==> src/rtl/oam_dma_bus_arbiter_if.sv <==
// Bus bundle between the SM83 core, the external memory bus and OAM.
// The arbiter attaches through the slave modport.
interface oam_dma_bus_arbiter_if;
    logic        DMA_START;
    logic [7:0]  DMA_PAGE;
    logic [15:0] CPU_A;
    logic        CPU_RD;
    logic        CPU_WR;
    logic [7:0]  CPU_DO;
    logic [7:0]  CPU_DI;
    logic [15:0] BUS_A;
    logic        BUS_RD;
    logic        BUS_WR;
    logic [7:0]  BUS_DO;
    logic [7:0]  BUS_DI;
    logic [7:0]  OAM_A;
    logic [7:0]  OAM_D;
    logic        OAM_WE;
    logic        DMA_ACTIVE;

    modport slave (
        input  DMA_START, DMA_PAGE, CPU_A, CPU_RD, CPU_WR, CPU_DO, BUS_DI,
        output CPU_DI, BUS_A, BUS_RD, BUS_WR, BUS_DO, OAM_A, OAM_D, OAM_WE, DMA_ACTIVE
    );

    modport master (
        output DMA_START, DMA_PAGE, CPU_A, CPU_RD, CPU_WR, CPU_DO, BUS_DI,
        input  CPU_DI, BUS_A, BUS_RD, BUS_WR, BUS_DO, OAM_A, OAM_D, OAM_WE, DMA_ACTIVE
    );
endinterface

==> src/rtl/oam_dma_bus_arbiter.sv <==
// Shares the external memory bus between the CPU and the OAM DMA engine,
// which copies one byte per M-cycle from {src,idx} into OAM.
module oam_dma_bus_arbiter #(
    parameter int MCYCLE_CLKS = 4,
    parameter int XFER_LEN    = 160,
    parameter int START_DELAY = 1,
    parameter int ECHO_REMAP  = 1
) (
    input  logic                  CLK,
    input  logic                  nRESET,
    oam_dma_bus_arbiter_if.slave  bus
);
    localparam int          PW         = (MCYCLE_CLKS > 2) ? $clog2(MCYCLE_CLKS) : 1;
    localparam logic [PW-1:0] PHASE_LAST = PW'(MCYCLE_CLKS - 1);
    localparam logic [7:0]  LAST_IDX   = 8'(XFER_LEN - 1);
    localparam logic [3:0]  DLY_INIT   = 4'(START_DELAY);

    typedef enum logic [1:0] {
        ST_IDLE,
        ST_ARM,
        ST_XFER
    } state_t;

    state_t        state_q, state_d;
    logic [PW-1:0] phase_q;
    logic [7:0]    idx_q, idx_d;
    logic [3:0]    dly_q, dly_d;
    logic [7:0]    src_q, src_d;
    logic [7:0]    oam_a_q, oam_a_d;
    logic [7:0]    oam_d_q, oam_d_d;
    logic          oam_we_q, oam_we_d;

    logic          boundary;
    logic [7:0]    src_start;

    assign boundary  = (phase_q == PHASE_LAST);
    // Echo RAM mirrors C000-DDFF, so pages E0 and up are fetched from the real RAM.
    assign src_start = ((ECHO_REMAP != 0) && (bus.DMA_PAGE >= 8'hE0)) ?
                       (bus.DMA_PAGE - 8'h20) : bus.DMA_PAGE;

    always_ff @(posedge CLK) begin
        if (!nRESET) begin
            phase_q  <= '0;
            state_q  <= ST_IDLE;
            idx_q    <= '0;
            dly_q    <= '0;
            src_q    <= '0;
            oam_a_q  <= '0;
            oam_d_q  <= '0;
            oam_we_q <= 1'b0;
        end else begin
            phase_q  <= boundary ? '0 : phase_q + 1'b1;
            state_q  <= state_d;
            idx_q    <= idx_d;
            dly_q    <= dly_d;
            src_q    <= src_d;
            oam_a_q  <= oam_a_d;
            oam_d_q  <= oam_d_d;
            oam_we_q <= oam_we_d;
        end
    end

    always_comb begin
        state_d  = state_q;
        idx_d    = idx_q;
        dly_d    = dly_q;
        src_d    = src_q;
        oam_a_d  = oam_a_q;
        oam_d_d  = oam_d_q;
        oam_we_d = 1'b0;
        case (state_q)
            ST_ARM: begin
                if (boundary) begin
                    if (dly_q != 4'd0) begin
                        dly_d = dly_q - 4'd1;
                    end else begin
                        state_d = ST_XFER;
                    end
                end
            end
            ST_XFER: begin
                if (boundary) begin
                    oam_a_d  = idx_q;
                    oam_d_d  = bus.BUS_DI;
                    oam_we_d = 1'b1;
                    if (idx_q == LAST_IDX) begin
                        state_d = ST_IDLE;
                    end else begin
                        idx_d = idx_q + 8'd1;
                    end
                end
            end
            default: ;
        endcase
        // A start strobe always wins, but the byte captured on this edge above still lands.
        if (bus.DMA_START) begin
            state_d = ST_ARM;
            idx_d   = 8'd0;
            dly_d   = DLY_INIT;
            src_d   = src_start;
        end
    end

    logic        xfer;
    logic        active;
    logic        cpu_ext;
    logic        cpu_oam;
    logic [15:0] bus_a_c;
    logic        bus_rd_c;
    logic        bus_wr_c;
    logic [7:0]  bus_do_c;
    logic [7:0]  cpu_di_c;

    assign xfer    = (state_q == ST_XFER);
    assign active  = (state_q != ST_IDLE);
    assign cpu_ext = (bus.CPU_A < 16'hFF00);
    assign cpu_oam = (bus.CPU_A >= 16'hFE00) && (bus.CPU_A <= 16'hFE9F);

    always_comb begin
        bus_a_c  = bus.CPU_A;
        bus_rd_c = 1'b0;
        bus_wr_c = 1'b0;
        bus_do_c = bus.CPU_DO;
        cpu_di_c = bus.BUS_DI;
        if (xfer) begin
            bus_a_c  = {src_q, idx_q};
            bus_rd_c = 1'b1;
            bus_do_c = 8'h00;
            if (cpu_ext) begin
                cpu_di_c = 8'hFF;
            end
        end else if (cpu_ext) begin
            bus_rd_c = bus.CPU_RD;
            if (active && cpu_oam) begin
                cpu_di_c = 8'hFF;
            end else begin
                bus_wr_c = bus.CPU_WR;
            end
        end
        if (!nRESET) begin
            bus_rd_c = 1'b0;
            bus_wr_c = 1'b0;
        end
    end

    assign bus.BUS_A      = bus_a_c;
    assign bus.BUS_RD     = bus_rd_c;
    assign bus.BUS_WR     = bus_wr_c;
    assign bus.BUS_DO     = bus_do_c;
    assign bus.CPU_DI     = cpu_di_c;
    assign bus.OAM_A      = oam_a_q;
    assign bus.OAM_D      = oam_d_q;
    assign bus.OAM_WE     = oam_we_q;
    assign bus.DMA_ACTIVE = active;
endmodule

==> src/flat_wrapper.sv <==
// flat-port wrapper written by rule: the top's interface ports become plain ports
module oam_dma_bus_arbiter_flat 
#(
    parameter int MCYCLE_CLKS = 4,
    parameter int XFER_LEN    = 160,
    parameter int START_DELAY = 1,
    parameter int ECHO_REMAP  = 1
)
  (CLK, nRESET, bus_DMA_START, bus_DMA_PAGE, bus_CPU_A, bus_CPU_RD, bus_CPU_WR, bus_CPU_DO, bus_BUS_DI, bus_CPU_DI, bus_BUS_A, bus_BUS_RD, bus_BUS_WR, bus_BUS_DO, bus_OAM_A, bus_OAM_D, bus_OAM_WE, bus_DMA_ACTIVE);
  oam_dma_bus_arbiter_if bus_i ();
  input  logic CLK;
  input  logic nRESET;
  input wire logic [$bits(bus_i.DMA_START)-1:0] bus_DMA_START;
  input wire logic [$bits(bus_i.DMA_PAGE)-1:0] bus_DMA_PAGE;
  input wire logic [$bits(bus_i.CPU_A)-1:0] bus_CPU_A;
  input wire logic [$bits(bus_i.CPU_RD)-1:0] bus_CPU_RD;
  input wire logic [$bits(bus_i.CPU_WR)-1:0] bus_CPU_WR;
  input wire logic [$bits(bus_i.CPU_DO)-1:0] bus_CPU_DO;
  input wire logic [$bits(bus_i.BUS_DI)-1:0] bus_BUS_DI;
  output wire logic [$bits(bus_i.CPU_DI)-1:0] bus_CPU_DI;
  output wire logic [$bits(bus_i.BUS_A)-1:0] bus_BUS_A;
  output wire logic [$bits(bus_i.BUS_RD)-1:0] bus_BUS_RD;
  output wire logic [$bits(bus_i.BUS_WR)-1:0] bus_BUS_WR;
  output wire logic [$bits(bus_i.BUS_DO)-1:0] bus_BUS_DO;
  output wire logic [$bits(bus_i.OAM_A)-1:0] bus_OAM_A;
  output wire logic [$bits(bus_i.OAM_D)-1:0] bus_OAM_D;
  output wire logic [$bits(bus_i.OAM_WE)-1:0] bus_OAM_WE;
  output wire logic [$bits(bus_i.DMA_ACTIVE)-1:0] bus_DMA_ACTIVE;
  assign bus_i.DMA_START = bus_DMA_START;
  assign bus_i.DMA_PAGE = bus_DMA_PAGE;
  assign bus_i.CPU_A = bus_CPU_A;
  assign bus_i.CPU_RD = bus_CPU_RD;
  assign bus_i.CPU_WR = bus_CPU_WR;
  assign bus_i.CPU_DO = bus_CPU_DO;
  assign bus_i.BUS_DI = bus_BUS_DI;
  assign bus_CPU_DI = bus_i.CPU_DI;
  assign bus_BUS_A = bus_i.BUS_A;
  assign bus_BUS_RD = bus_i.BUS_RD;
  assign bus_BUS_WR = bus_i.BUS_WR;
  assign bus_BUS_DO = bus_i.BUS_DO;
  assign bus_OAM_A = bus_i.OAM_A;
  assign bus_OAM_D = bus_i.OAM_D;
  assign bus_OAM_WE = bus_i.OAM_WE;
  assign bus_DMA_ACTIVE = bus_i.DMA_ACTIVE;
  oam_dma_bus_arbiter #(.MCYCLE_CLKS(MCYCLE_CLKS), .XFER_LEN(XFER_LEN), .START_DELAY(START_DELAY), .ECHO_REMAP(ECHO_REMAP)) u_core (.CLK(CLK), .nRESET(nRESET), .bus(bus_i));
endmodule
==> config.mk <==
export PLATFORM = asap7
export DESIGN_NAME = oam_dma_bus_arbiter_flat
export DESIGN_NICKNAME = d
export VERILOG_FILES = /design/src/rtl/oam_dma_bus_arbiter_if.sv /design/src/rtl/oam_dma_bus_arbiter.sv /design/src/flat_wrapper.sv
export SDC_FILE = /design/constraint.sdc
export NUM_CORES = 1
export LEC_CHECK = 0
export ABC_AREA = 1
export ABC_CLOCK_PERIOD_IN_PS = 435
export BUFFER_PORTS_ARGS = -buffer_cell BUFx2_ASAP7_75t_R
export CORE_MARGIN = 1.2
export CORE_UTILIZATION = 50
export CORNER = TC
export DETAILED_ROUTE_END_ITERATION = 8
export HOLD_SLACK_MARGIN = 2.0
export PLACE_DENSITY_LB_ADDON = 0.25
export SYNTH_ARGS = -nofsm -noshare
export SYNTH_HDL_FRONTEND = slang
export SYNTH_SLANG_ARGS = --single-unit
export TNS_END_PERCENT = 1
==> constraint.sdc <==
# times in ps, capacitances in fF
create_clock -name CLK -period 435 [get_ports CLK]
set_clock_uncertainty 20 [all_clocks]
set_input_delay 87 -clock CLK [delete_from_list [all_inputs] [get_ports CLK]]
set_output_delay 87 -clock CLK [all_outputs]
set_load 2 [all_outputs]
# Word level (Yosys, flattened, before mapping)
# Cells that the tools add are included.
[op_classes]
n_bitwise = 2
n_eq_ne = 12
muxes = 25
order_cmp = 4
reduce_logical = 18
add_sub_neg = 4
[ops]
columns = ["cell", "n"]
rows = [
  ["2-to-1 mux 8 bit", 6],
  ["greater-or-equal comparator 16 bit (second input constant)", 1],
  ["<= comparator 16 bit (second input constant)", 1],
  ["less-than comparator 16 bit (second input constant)", 1],
  ["2-to-1 mux 16 bit", 1],
  ["2-to-1 mux 1 bit", 13],
  ["AND reduction 5 bit", 2],
  ["nonzero test 2 bit", 5],
  ["AND reduction 3 bit", 3],
  ["adder 8 x 1 -> 8 bit (second input constant)", 1],
  ["equality test 8 bit (second input constant)", 1],
  ["greater-or-equal comparator 8 bit (second input constant)", 1],
  ["2-to-1 mux 2 bit", 4],
  ["subtractor 8 x 6 -> 8 bit (second input constant)", 1],
  ["inequality test 3 x 2 -> 1 bit (second input constant)", 2],
  ["inequality test 3 bit (second input constant)", 2],
  ["equality test 2 bit (second input constant)", 2],
  ["inequality test 2 x 1 -> 1 bit (second input constant)", 2],
  ["inequality test 2 bit (second input constant)", 2],
  ["one-hot mux 2 bit (2 select lines)", 1],
  ["AND reduction 2 bit", 2],
  ["nonzero test 4 bit", 1],
  ["OR reduction 2 bit", 2],
  ["subtractor 4 x 1 -> 4 bit (second input constant)", 1],
  ["other kinds (5)", 7],
]
[totals]
reg_bits = 41
inputBits = 45
word_cells = 75
out_inout_bits = 52

# Longest topological paths before layout
# Gate-level depths: netlist of the first run.
[depth]
depth_word = 7
ltp_mapped = 8
depth_no_buf = 7

# Worst setup path before layout of the first run
# No wires, ideal clock.
[synth_timing]
kind = "input port to output port"
start = "in bus_CPU_A[15]"
end = "out bus_CPU_DI[0]"
cell_stages = 5
path_buffers = 0
arrival_time_ps = 218.5
required_time_ps = 328.0
path_slack_ps = 109.5
path_cell_list = "AND4x1 > NAND2x1 > OR2x2 > NOR2x1 > OAI21x1"
[synth_between]
elab_chain_cells = 6
elab_cells_between_ends = 9
classes_between = "order compare (3); mux (4); reduce/logical (2)"
[synth_lines]
columns = ["element", "line_no", "text"]
rows = [
  ["start, declared", "flat_wrapper.sv:15", "input wire logic [$bits(bus_i.CPU_A)-1:0] bus_CPU_A;"],
  ["greater-or-equal comparator 16 bit / <= comparator 16 bit (equally long branches)", "oam_dma_bus_arbiter.sv:117", "assign cpu_oam = (bus.CPU_A >= 16'hFE00) && (bus.CPU_A <= 16'hFE9F);"],
  ["logical AND 1 bit", "oam_dma_bus_arbiter.sv:117", ""],
  ["logical AND 1 bit", "oam_dma_bus_arbiter.sv:134", "if (active && cpu_oam) begin"],
  ["2-to-1 mux 8 bit", "oam_dma_bus_arbiter.sv:134", ""],
  ["2-to-1 mux 8 bit", "oam_dma_bus_arbiter.sv:132", "end else if (cpu_ext) begin"],
  ["2-to-1 mux 8 bit *", "oam_dma_bus_arbiter.sv:125", "if (xfer) begin"],
  ["end, declared", "flat_wrapper.sv:20", "output wire logic [$bits(bus_i.CPU_DI)-1:0] bus_CPU_DI;"],
]
# Mark *: on every way between the ends. The rest lies on a longest branch, timed or not.

# Worst setup path after layout of the first run
[layout_timing]
start = "reg u_core.state_q[1]"
end = "out bus_BUS_A[11]"
[layout_between]
elab_chain_cells = 2
[layout_lines]
columns = ["element", "line_no", "text"]
rows = [
  ["start, declared", "oam_dma_bus_arbiter.sv:24", "state_t state_q, state_d;"],
  ["start signal, assigned", "oam_dma_bus_arbiter.sv:53", "state_q <= state_d;"],
  ["equality test 2 bit", "oam_dma_bus_arbiter.sv:114", "assign xfer = (state_q == ST_XFER);"],
  ["2-to-1 mux 16 bit", "oam_dma_bus_arbiter.sv:125", ""],
  ["end, declared", "flat_wrapper.sv:21", "output wire logic [$bits(bus_i.BUS_A)-1:0] bus_BUS_A;"],
]
# No other way between the ends.

==> flow_summary.toml, run 1 <==
[clocking]
htree_levels = 2
cts_setup_buffers = 0
cts_tree = "done"
cts_made_buffers = 5
ctsResizeCount = 0
root_buffer = "BUFx2"
clock-sinks = 41
worstSkewPairLatency_ps = 55
clkSlewWorstSetupHoldPaths_ps = 39
cts_hold_buf = 0
clk_path_buf_depth = 2

[sta]
slew_headroom_pct = 58.83
hold_viol = 0
tightest_slew_ps = 131.7
layout_min_cycle_time_ps = 412.0
rsz0062_at_grt = "no"
fin_setup_tns_ps = 0
slew_violations = 0
min_period_over_period_pct = 94.71
setup_viol = 0
layout_setup_ws_ps = 23.02
maxClockFrequency_ghz = 2.427

[route]
wl_microns = 700
drcViolationCount = 0
routed_via_density = 6.044
routedWlPerCell_microns = 1.636
drtPass1Iterations = 3
wl_m4_microns = 57
wl_m2_microns = 285
antenna_left = 0
vias = 2587
dr_wl_m3_microns = 291
dr.first_iter.drc_count = 30

[floorplan]
core-area_sq_um = 63.00
io_pins = 97
die_w_microns = 10.53
rows = 29
initial_core_util_pct = 52.42
die-area_sq_um = 110.8
die-height_microns = 10.53

[synthesis]
synth_area_sq_um = 33.02
syn_avg_cell_area_sq_um = 0.1201
seq_area_frac_synth_pct = 36.20
synth-seq-cells = 41
synth_top_area_cell = "DFFHQNx1"
synth_comb_area_leader = "compound AO/OA/AOI/OAI gates"
synth_ff_type = "DFFHQNx1"
yosysUniqueCellTypes = 33
synth-simple-area-share_pct = 24.15
synthTopCellsByArea = "DFFHQNx1 (36%), OA21x2 (11%), AO21x1 (5.8%)"
syn-num-nets = 320
synth_fa_ha_area_share_pct = 0
synth_common_cells = "DFFHQNx1 (41), INVx1 (40), OA21x2 (35), AO21x1 (22), NAND2x1 (20)"
synth_top_area_share_pct = 36.20
ys_warn_count = 1
async_flop_share_pct = 0
netlist_instances = 275
synth.most_common_cell = "DFFHQNx1"
synth-compound-area-share_pct = 28.83
synth_xor_area_share_pct = 0.5298

[power]
p_sw_share_pct = 25.44
p_leak_nw = 37.18
seq_power_share_pct = 49.9
power_density_nw_per_um2 = 5524
report.power.total_uw = 231.4
irDropWorstVdd_uv = 2108
pwr-share-clk_pct = 33.7
p_comb_share_pct = 16.4
p_switching_uw = 58.87
power.internal_uw = 172.5

[hold_path]
worstHoldPathType = "primary input to flip-flop"
min_from = "nRESET"
whs_path_depth = 3
hold_path_end = "u_core.state_q[0]"

[critical_path]
timing.rr.end = "u_core.idx_q[7]"
r2r_setup_slack_ps = 157
reg2reg_from = "u_core.idx_q[4]"
worstSetupPathType = "flip-flop to output pin"
startpoint_type = "flip-flop"
cp_max_fo = 24
ff2ff_path_depth = 7
endpoint_kind = "output pin"
critPathArrivalTime_ps = 305
critical_path_required_ps = 328

[cells_and_area]
final_area_sq_um = 41.89
multi_input_area_sq_um = 17.67
area_growth_syn_to_layout_pct = 26.84
fin_nets = 414
drive_above_1_share_pct = 48.38
regArea_sq_um = 11.97
nFillCells = 392
diodes = 0

[placed_design]
place_hpwl_microns = 563.8
place_area_sq_um = 40.88
place.gp.congestion = 0.5366
dpl_worst_slack_ps = 61.70
port_buffers = 96

[run_status]
status = "finished clean"

[grt]
grtUsageTotal_pct = 7.755
globalRouteOverflowTotal = 0
grt_start_max_net_pins = 28
grt_pass1_vias = 2508
grt_pass1_wl_microns = 1119

[flow_run]
drv_cap = 0
-- cells in the final DEF, fill, tap and decap left out, drive strengths merged --
cell type	netlist	final
AOI21	9	9
NAND2	21	21
BUF	13	107
NOR2	22	22
AND2	15	15
OR2	1	1
INV	47	48
OR4	1	1
OAI22	1	1
AO32	1	1
NOR3	1	1
XNOR2	1	1
OAI21	12	12
AOI211	1	1
OA21	35	35
AND4	3	3
AO21	22	22
DFFHQN	41	41
OR3	1	1
OA211	6	6
AND3	17	17
AO31	1	1
AOI221	1	1
NAND3	2	2
-- through the flow --
step                hold WS [ps]  util, %  instances
floorplan                  32.34        -        275
global placement           33.63    64.89        420
finish                     31.13    66.49        428
detailed placement         34.57    64.89        420
global route               27.36    66.49        428
CTS                        28.62    66.47        428
-- worst max-delay path by stage --
stage                                  from  depth (start not counted)             to
after floorplan               bus_CPU_A[15]                          5  bus_CPU_DI[0]
after global placement        bus_CPU_A[15]                          7  bus_CPU_DI[2]
after detailed placement      bus_CPU_A[15]                          7  bus_CPU_DI[3]
after CTS                 u_core.state_q[1]                          6  bus_BUS_A[11]
after global routing      u_core.state_q[1]                          6   bus_BUS_A[9]
final                     u_core.state_q[1]                          6  bus_BUS_A[11]
-- power groups by stage --
stage | combinational, mW | sequential (mW) | clock, mW
global route | 0.0400 | 0.116 | 0.0816
CTS | 0.0382 | 0.115 | 0.0788
detailed placement | 0.0382 | 0.121 | 0
global placement | 0.0378 | 0.120 | 0
finish | 0.0380 | 0.115 | 0.0780
floorplan | 0.0232 | 0.120 | 0
-- final cells by class --
type | count | share of cell area (%)
Tap cell | 58 | 4.038
Multi-Input combinational cell | 174 | 42.19
Clock inverter | 1 | 0.1740
Sequential cell | 41 | 28.58
Clock buffer | 7 | 2.193
Inverter | 47 | 5.291
Timing Repair Buffer | 100 | 17.54
-- kinds of logic (layout without fill, tap and decap cells) --
kind of cell    Yosys count  in the layout
compound gates           89             89
xor+xnor                  1              1
buf+inv                  60            155
flops                    41             41
simple gates             84             84
-- critical path, stage by stage, from the launching register on --
cell	delay (ps)
DFFHQNx2	81
NOR2x2	22
INVx2	28
BUFx3	50
NOR2x1	19
AO21x1	24
BUFx2	22
-- routing by layer --
metal	GRT usage, %	vias up	part of all wire, %
M1	-	1082	-
M2	17.27	1301	41
M3	13.91	141	42
M4	2.484	63	8.1
M5	4.509	0	9.6
M6	0	0	0
M7	0	-	0
-- registers in the layout, summed over array words and instances, names as in the netlist --
name / flops
u_core.bus.OAM_D: 8
u_core.phase_q: 2
u_core.bus.OAM_A: 8
u_core.dly_q: 4
u_core.state_q: 2
u_core.src_q: 8
u_core.idx_q: 8
u_core.bus.OAM_WE: 1
Power figures use the tool's default switching activity.
==> run 2: changes to the inputs <==
--- a/config.mk
+++ b/config.mk
@@ -6,7 +6,7 @@
 export NUM_CORES = 1
 export LEC_CHECK = 0
 export ABC_AREA = 1
-export ABC_CLOCK_PERIOD_IN_PS = 435
+export ABC_CLOCK_PERIOD_IN_PS = 470
 export BUFFER_PORTS_ARGS = -buffer_cell BUFx2_ASAP7_75t_R
 export CORE_MARGIN = 1.2
 export CORE_UTILIZATION = 50
==> constraint.sdc (replaced) <==
# times in ps, capacitances in fF
create_clock -name CLK -period 470 [get_ports CLK]
set_clock_uncertainty 20 [all_clocks]
set_input_delay 23.5 -clock CLK [delete_from_list [all_inputs] [get_ports CLK]]
set_output_delay 23.5 -clock CLK [all_outputs]
set_load 2 [all_outputs]
==> run 2 against run 1 <==
Die area unchanged. Utilization increased by 3.7 points. Clock-buffer cell count unchanged. Critical endpoint is now bus_BUS_A[10]. Largest cell class unchanged. Largest power group unchanged.
==> flow_summary.toml, run 2 (synthesized netlist as in run 1, its figures left out) <==
[grt]
grt_pass1_vias = 2737
grtUsageTotal_pct = 8.371
globalRouteOverflowTotal = 0
grt_start_max_net_pins = 29
grt_pass1_wl_microns = 1215

[critical_path]
ff2ff_path_depth = 8
r2r_setup_slack_ps = 152
startpoint_type = "flip-flop"
crit_buf_inv = 4
cp_common_cell = "INVx2"
critical_path_required_ps = 427
reg2reg_from = "u_core.state_q[0]"
critPathArrivalTime_ps = 344
cp_slowest_cell = "DFFHQNx1"
cp_max_fo = 20
cp.depth = 7
worstPathCellList = "INVx2 > NOR2x2 > INVx2 > BUFx3 > NOR2x1 > AO21x1 > BUFx2"
cp_slowest_stage_delay_ps = 92
endpoint_kind = "output pin"
critical_path.top_delay_family = "buffers and inverters"
worstSetupPathType = "flip-flop to output pin"
timing.rr.end = "u_core.state_q[1]"

[clocking]
cts_setup_buffers = 0
cts_tree = "done"
cts_made_buffers = 5
htree_levels = 2
worstSkewPairLatency_ps = 54
cts_hold_buf = 36
clk_path_buf_depth = 2
ctsResizeCount = 0
root_buffer = "BUFx2"
clock-sinks = 41
clkSlewWorstSetupHoldPaths_ps = 38

[sta]
maxClockFrequency_ghz = 2.581
setup_viol = 0
slew_headroom_pct = 57.95
layout_min_cycle_time_ps = 387.4
fin_setup_tns_ps = 0
slew_violations = 0
tightest_slew_ps = 134.6
hold_viol = 0
rsz0062_at_grt = "no"
min_period_over_period_pct = 82.42

[route]
drtPass1Iterations = 3
drcViolationCount = 0
vias = 2841
routed_via_density = 6.163
routedWlPerCell_microns = 1.618
dr.first_iter.drc_count = 54
wl_microns = 746
antenna_left = 0

[hold_path]
hold_path_end = "u_core.dly_q[2]"
min_from = "bus_DMA_START"
worstHoldPathType = "primary input to flip-flop"
whs_path_depth = 5

[floorplan]
io_pins = 97
die-area_sq_um = 110.8
rows = 29
die_w_microns = 10.53
initial_core_util_pct = 52.42
die-height_microns = 10.53
core-area_sq_um = 63.00

[placed_design]
place.gp.congestion = 0.5172
port_buffers = 96
place_hpwl_microns = 578.4

[power]
power_density_nw_per_um2 = 4876
irDropWorstVdd_uv = 1423
p_leak_nw = 39.33

[cells_and_area]
fin_nets = 448
nFillCells = 360
final_cell_mix = "BUFx2 (137), DFFHQNx1 (41), INVx1 (40)"
multi_input_area_sq_um = 17.67
drive_above_1_share_pct = 52.36
diodes = 0
area_growth_syn_to_layout_pct = 33.99
layout_commonest_cell = "BUFx2"
final_core_util_pct = 70.24
regArea_sq_um = 11.96

[run_status]
status = "finished clean"

[flow_run]
drv_cap = 0
==> run 2: cell count changes in the layout (fill, tap and decap cells not counted) <==
| cell | before | now |
|---|---|---|
| BUFx2 | 101 | 137 |
| BUFx3 | 4 | 2 |
| DFFHQNx1 | 40 | 41 |
| DFFHQNx2 | 1 | 0 |
| INVx3 | 3 | 2 |
==> run 2: worst reg2reg max path, delay by kind of cell (launching register included) <==
family	cells	stage delay, ps
compound gates	3	48
buf+inv	3	107
flops	1	92
simple gates	2	39
==> run 2: per-layer routing <==
layer / vias to the layer above / global-route usage, % / routed length [microns]
M7: - / 0 / 0
M6: 0 / 0 / 0
M5: 0 / 4.092 / 60
M4: 60 / 2.484 / 61
M3: 167 / 16.26 / 337
M2: 1465 / 18.02 / 287
M1: 1149 / - / -
==> run 2: report_power, final <==
group	leakage [nW]	switching, mW	total, mW	internal, mW
logic	29.1	0.0175	0.0395	0.0219
registers	9.07	0.00285	0.107	0.105
clock network	1.19	0.0330	0.0688	0.0358
==> run 2: per-stage QoR <==
step / hold WS (ps) / worst slack (ps) / cells / power (mW) / area, sq um
after floorplan: 13.91 / 212.7 / 275 / 0.1328 / 33.02
after global placement: 31.40 / 151.7 / 418 / 0.1462 / 40.71
after CTS: 6.279 / 81.65 / 461 / 0.2168 / 44.25
after detailed placement: 31.57 / 145.5 / 418 / 0.1466 / 40.71
final: 8.032 / 82.63 / 461 / 0.2158 / 44.25
after global routing: 5.443 / 63.74 / 461 / 0.2217 / 44.25
==> run 2: worst max path at each step <==
stage                      startpoint              end  slack, ps
floorplan             u_core.idx_q[4]  u_core.idx_q[7]        213
global placement    u_core.state_q[0]    bus_BUS_A[14]        152
detailed placement  u_core.state_q[0]    bus_BUS_A[15]        145
CTS                 u_core.state_q[0]    bus_BUS_A[15]         82
global route        u_core.state_q[0]    bus_BUS_A[10]         64
finish              u_core.state_q[0]    bus_BUS_A[10]         83
==> run 2: area by class of cell <==
cell class | instances | share of cell area [%]
flip-flops and latches | 41 | 27.02
multi-input cells | 174 | 39.93
inverters | 47 | 5.008
repair buffers | 134 | 22.14
well taps | 58 | 3.822
clock buffers | 7 | 2.076
==> run 3: changes to the inputs <==
--- a/config.mk
+++ b/config.mk
@@ -5,8 +5,8 @@
 export SDC_FILE = /design/constraint.sdc
 export NUM_CORES = 1
 export LEC_CHECK = 0
-export ABC_AREA = 1
-export ABC_CLOCK_PERIOD_IN_PS = 470
+export ABC_AREA = 0
+export ABC_CLOCK_PERIOD_IN_PS = 364
 export BUFFER_PORTS_ARGS = -buffer_cell BUFx2_ASAP7_75t_R
 export CORE_MARGIN = 1.2
 export CORE_UTILIZATION = 50
==> constraint.sdc (replaced) <==
# times in ps, capacitances in fF
create_clock -name CLK -period 364 [get_ports CLK]
set_clock_uncertainty 20 [all_clocks]
set_input_delay 18.2 -clock CLK [delete_from_list [all_inputs] [get_ports CLK]]
set_output_delay 18.2 -clock CLK [all_outputs]
set_load 2 [all_outputs]
==> run 3 against run 2 <==
Final cell count down 3.7%. Flip-flop and latch count is the same. Sequential power increased by 29%. Register-to-register slack worse by 89 ps. Clock-buffer cell count is 1 higher. Final area is 3.1% lower. Area after synthesis is 4.3% lower. Wire length rose by 0.80%. Clock power increased by 22%. Synthesized cell count fell by 5.5%. Via count fell by 2.6%. Critical path type unchanged. Largest cell class unchanged. Highest routed layer unchanged.
==> flow_summary.toml, run 3 <==
[run_status]
status = "finished clean"

[sta]
rsz0062_at_grt = "yes"
layout_min_cycle_time_ps = 351.9
fin_hold_ws_ps = 5.220
maxClockFrequency_ghz = 2.842
hold_viol = 0
setup_viol = 0
slew_headroom_pct = 66.15
min_period_over_period_pct = 96.68
tightest_slew_ps = 108.3
layout_setup_ws_ps = 12.09
slew_violations = 0

[synthesis]
synth_top_area_share_pct = 37.82
syn-num-nets = 305
synth_top_area_cell = "DFFHQNx1"
syn_avg_cell_area_sq_um = 0.1216
netlist_instances = 260
ys_warn_count = 1
synth_ff_type = "DFFHQNx1"
seq_area_frac_synth_pct = 37.82
synth.most_common_cell = "DFFHQNx1"
synth_common_cells = "DFFHQNx1 (41), AO21x1 (30), INVx1 (27), OA211x2 (26), NAND2x1 (21)"
synthTopCellsByArea = "DFFHQNx1 (38%), OA211x2 (9.6%), AO21x1 (8.3%)"
synth-seq-cells = 41
async_flop_share_pct = 0
synth_area_sq_um = 31.61
yosysUniqueCellTypes = 27

[placed_design]
port_buffers = 96
place_hpwl_microns = 574.3
place.gp.congestion = 0.5210
dpl_worst_slack_ps = 65.60

[grt]
grt_pass1_wl_microns = 1204
grtUsageTotal_pct = 8.517
grt_start_max_net_pins = 35
globalRouteOverflowTotal = 0
grt_pass1_vias = 2681

[floorplan]
initial_core_util_pct = 53.03
die-area_sq_um = 107.1
die_w_microns = 10.35
rows = 28
core-area_sq_um = 59.60
io_pins = 97
die-height_microns = 10.35

[clocking]
worstSkewPairLatency_ps = 55
clock-sinks = 41
cts_setup_buffers = 0
clkSlewWorstSetupHoldPaths_ps = 39
cts_tree = "done"
clk_path_buf_depth = 2
htree_levels = 2
cts_made_buffers = 5
root_buffer = "BUFx2"

[cells_and_area]
area_growth_syn_to_layout_pct = 35.70
final_cell_mix = "BUFx2 (136), DFFHQNx1 (40), AO21x1 (30)"
diodes = 0
layout_commonest_cell = "BUFx2"
fin_nets = 432
drive_above_1_share_pct = 53.61
final_core_util_pct = 71.97

[route]
drtPass1Iterations = 3
drcViolationCount = 0
vias = 2768
wl_microns = 752
routed_via_density = 6.234
dr.first_iter.drc_count = 73
antenna_left = 0
routedWlPerCell_microns = 1.694

[critical_path]
worstSetupPathType = "flip-flop to output pin"
ff2ff_path_depth = 4
endpoint_kind = "output pin"
critPathArrivalTime_ps = 314
r2r_setup_slack_ps = 63
cp_max_fo = 21
startpoint_type = "flip-flop"
critical_path_required_ps = 326

[flow_run]
drv_cap = 0

[power]
power_density_nw_per_um2 = 6256
irDropWorstVdd_uv = 1880
p_leak_nw = 39.95

[hold_path]
worstHoldPathType = "primary input to flip-flop"
whs_path_depth = 4
==> run 3: cell types whose count changed in the layout (fill, tap and decap cells not counted), moves of 5 or more <==
| cell | previous run | this run |
|---|---|---|
| OA211x2 | 6 | 26 |
| OA21x2 | 35 | 4 |
| AND3x1 | 17 | 10 |
| BUFx3 | 2 | 7 |
| OAI21x1 | 12 | 5 |
| AO21x1 | 22 | 30 |
| INVx1 | 40 | 27 |
| OR2x2 | 1 | 12 |
| OR3x1 | 1 | 6 |
==> run 3: routing by layer <==
layer  GRT usage (%)  vias up  share of wire, %  wire length [microns]
M1                 -     1137                 -                      -
M2             16.74     1372                34                    252
M7                 0        -                 0                      0
M3             16.63      192                49                    366
M5             4.519        0               7.4                     56
M4             3.808       67                10                     77
M6                 0        0                 0                      0
==> run 3: timing repair <==
item                                    CTS  global route
resized for setup                         1             0
endpoints found under the setup margin    2             2
hold buffers                             33             1
hold endpoints to repair                 24             1
==> run 3: worst max-delay path, stage by stage, from the launching register on <==
cell	delay, ps
DFFHQNx2	93
NAND2x1	49
BUFx3	50
NOR2x1	18
AO21x1	25
BUFx2	22
==> run 3: worst paths after layout <==
kind | startpoint | endpoint
worst max-delay path | u_core.state_q[0] | bus_BUS_A[12]
worst min-delay path | bus_DMA_PAGE[7] | u_core.src_q[7]
worst max register to register | u_core.idx_q[4] | u_core.idx_q[6]
worst min register to register | u_core.dly_q[3] | u_core.dly_q[3]
==> run 3: cells by family after synthesis <==
family                    after synthesis  share of synthesized area, %
and+or+nand+nor                       100                         29.43
xor gates and xnor gates                2                         1.015
AOI/OAI and AO/OA                      71                         23.25
buffers and inverters                  46                         8.487
DFF                                    41                         37.82
==> run 3: final cells by class <==
class | instances | area (sq um)
Timing Repair Buffer | 138 | 10.24
Multi-Input combinational cell | 173 | 16.97
Clock buffer | 8 | 0.8456
Inverter | 28 | 1.239
Sequential cell | 41 | 11.97
Tap cell | 56 | 1.633
Fill cell | 343 | 16.71
==> run 3: metrics by stage <==
| step | cell area, sq um | power (mW) | setup TNS, ps | cells |
|---|---|---|---|---|
| detailed placement | 39.56 | 0.1840 | 0 | 402 |
| finish | 42.89 | 0.2683 | 0 | 444 |
| floorplan | 31.61 | 0.1659 | 0 | 260 |
| global route | 42.89 | 0.2757 | -1.566 | 444 |
| global placement | 39.56 | 0.1836 | 0 | 402 |
| CTS | 42.82 | 0.2684 | 0 | 443 |
==> run 3: where the power goes <==
group,switching (mW),leakage [nW],internal (mW)
sequential,0.00343,9.12,0.135
combinational,0.0192,29.8,0.0267
clock,0.0443,1.02,0.0396
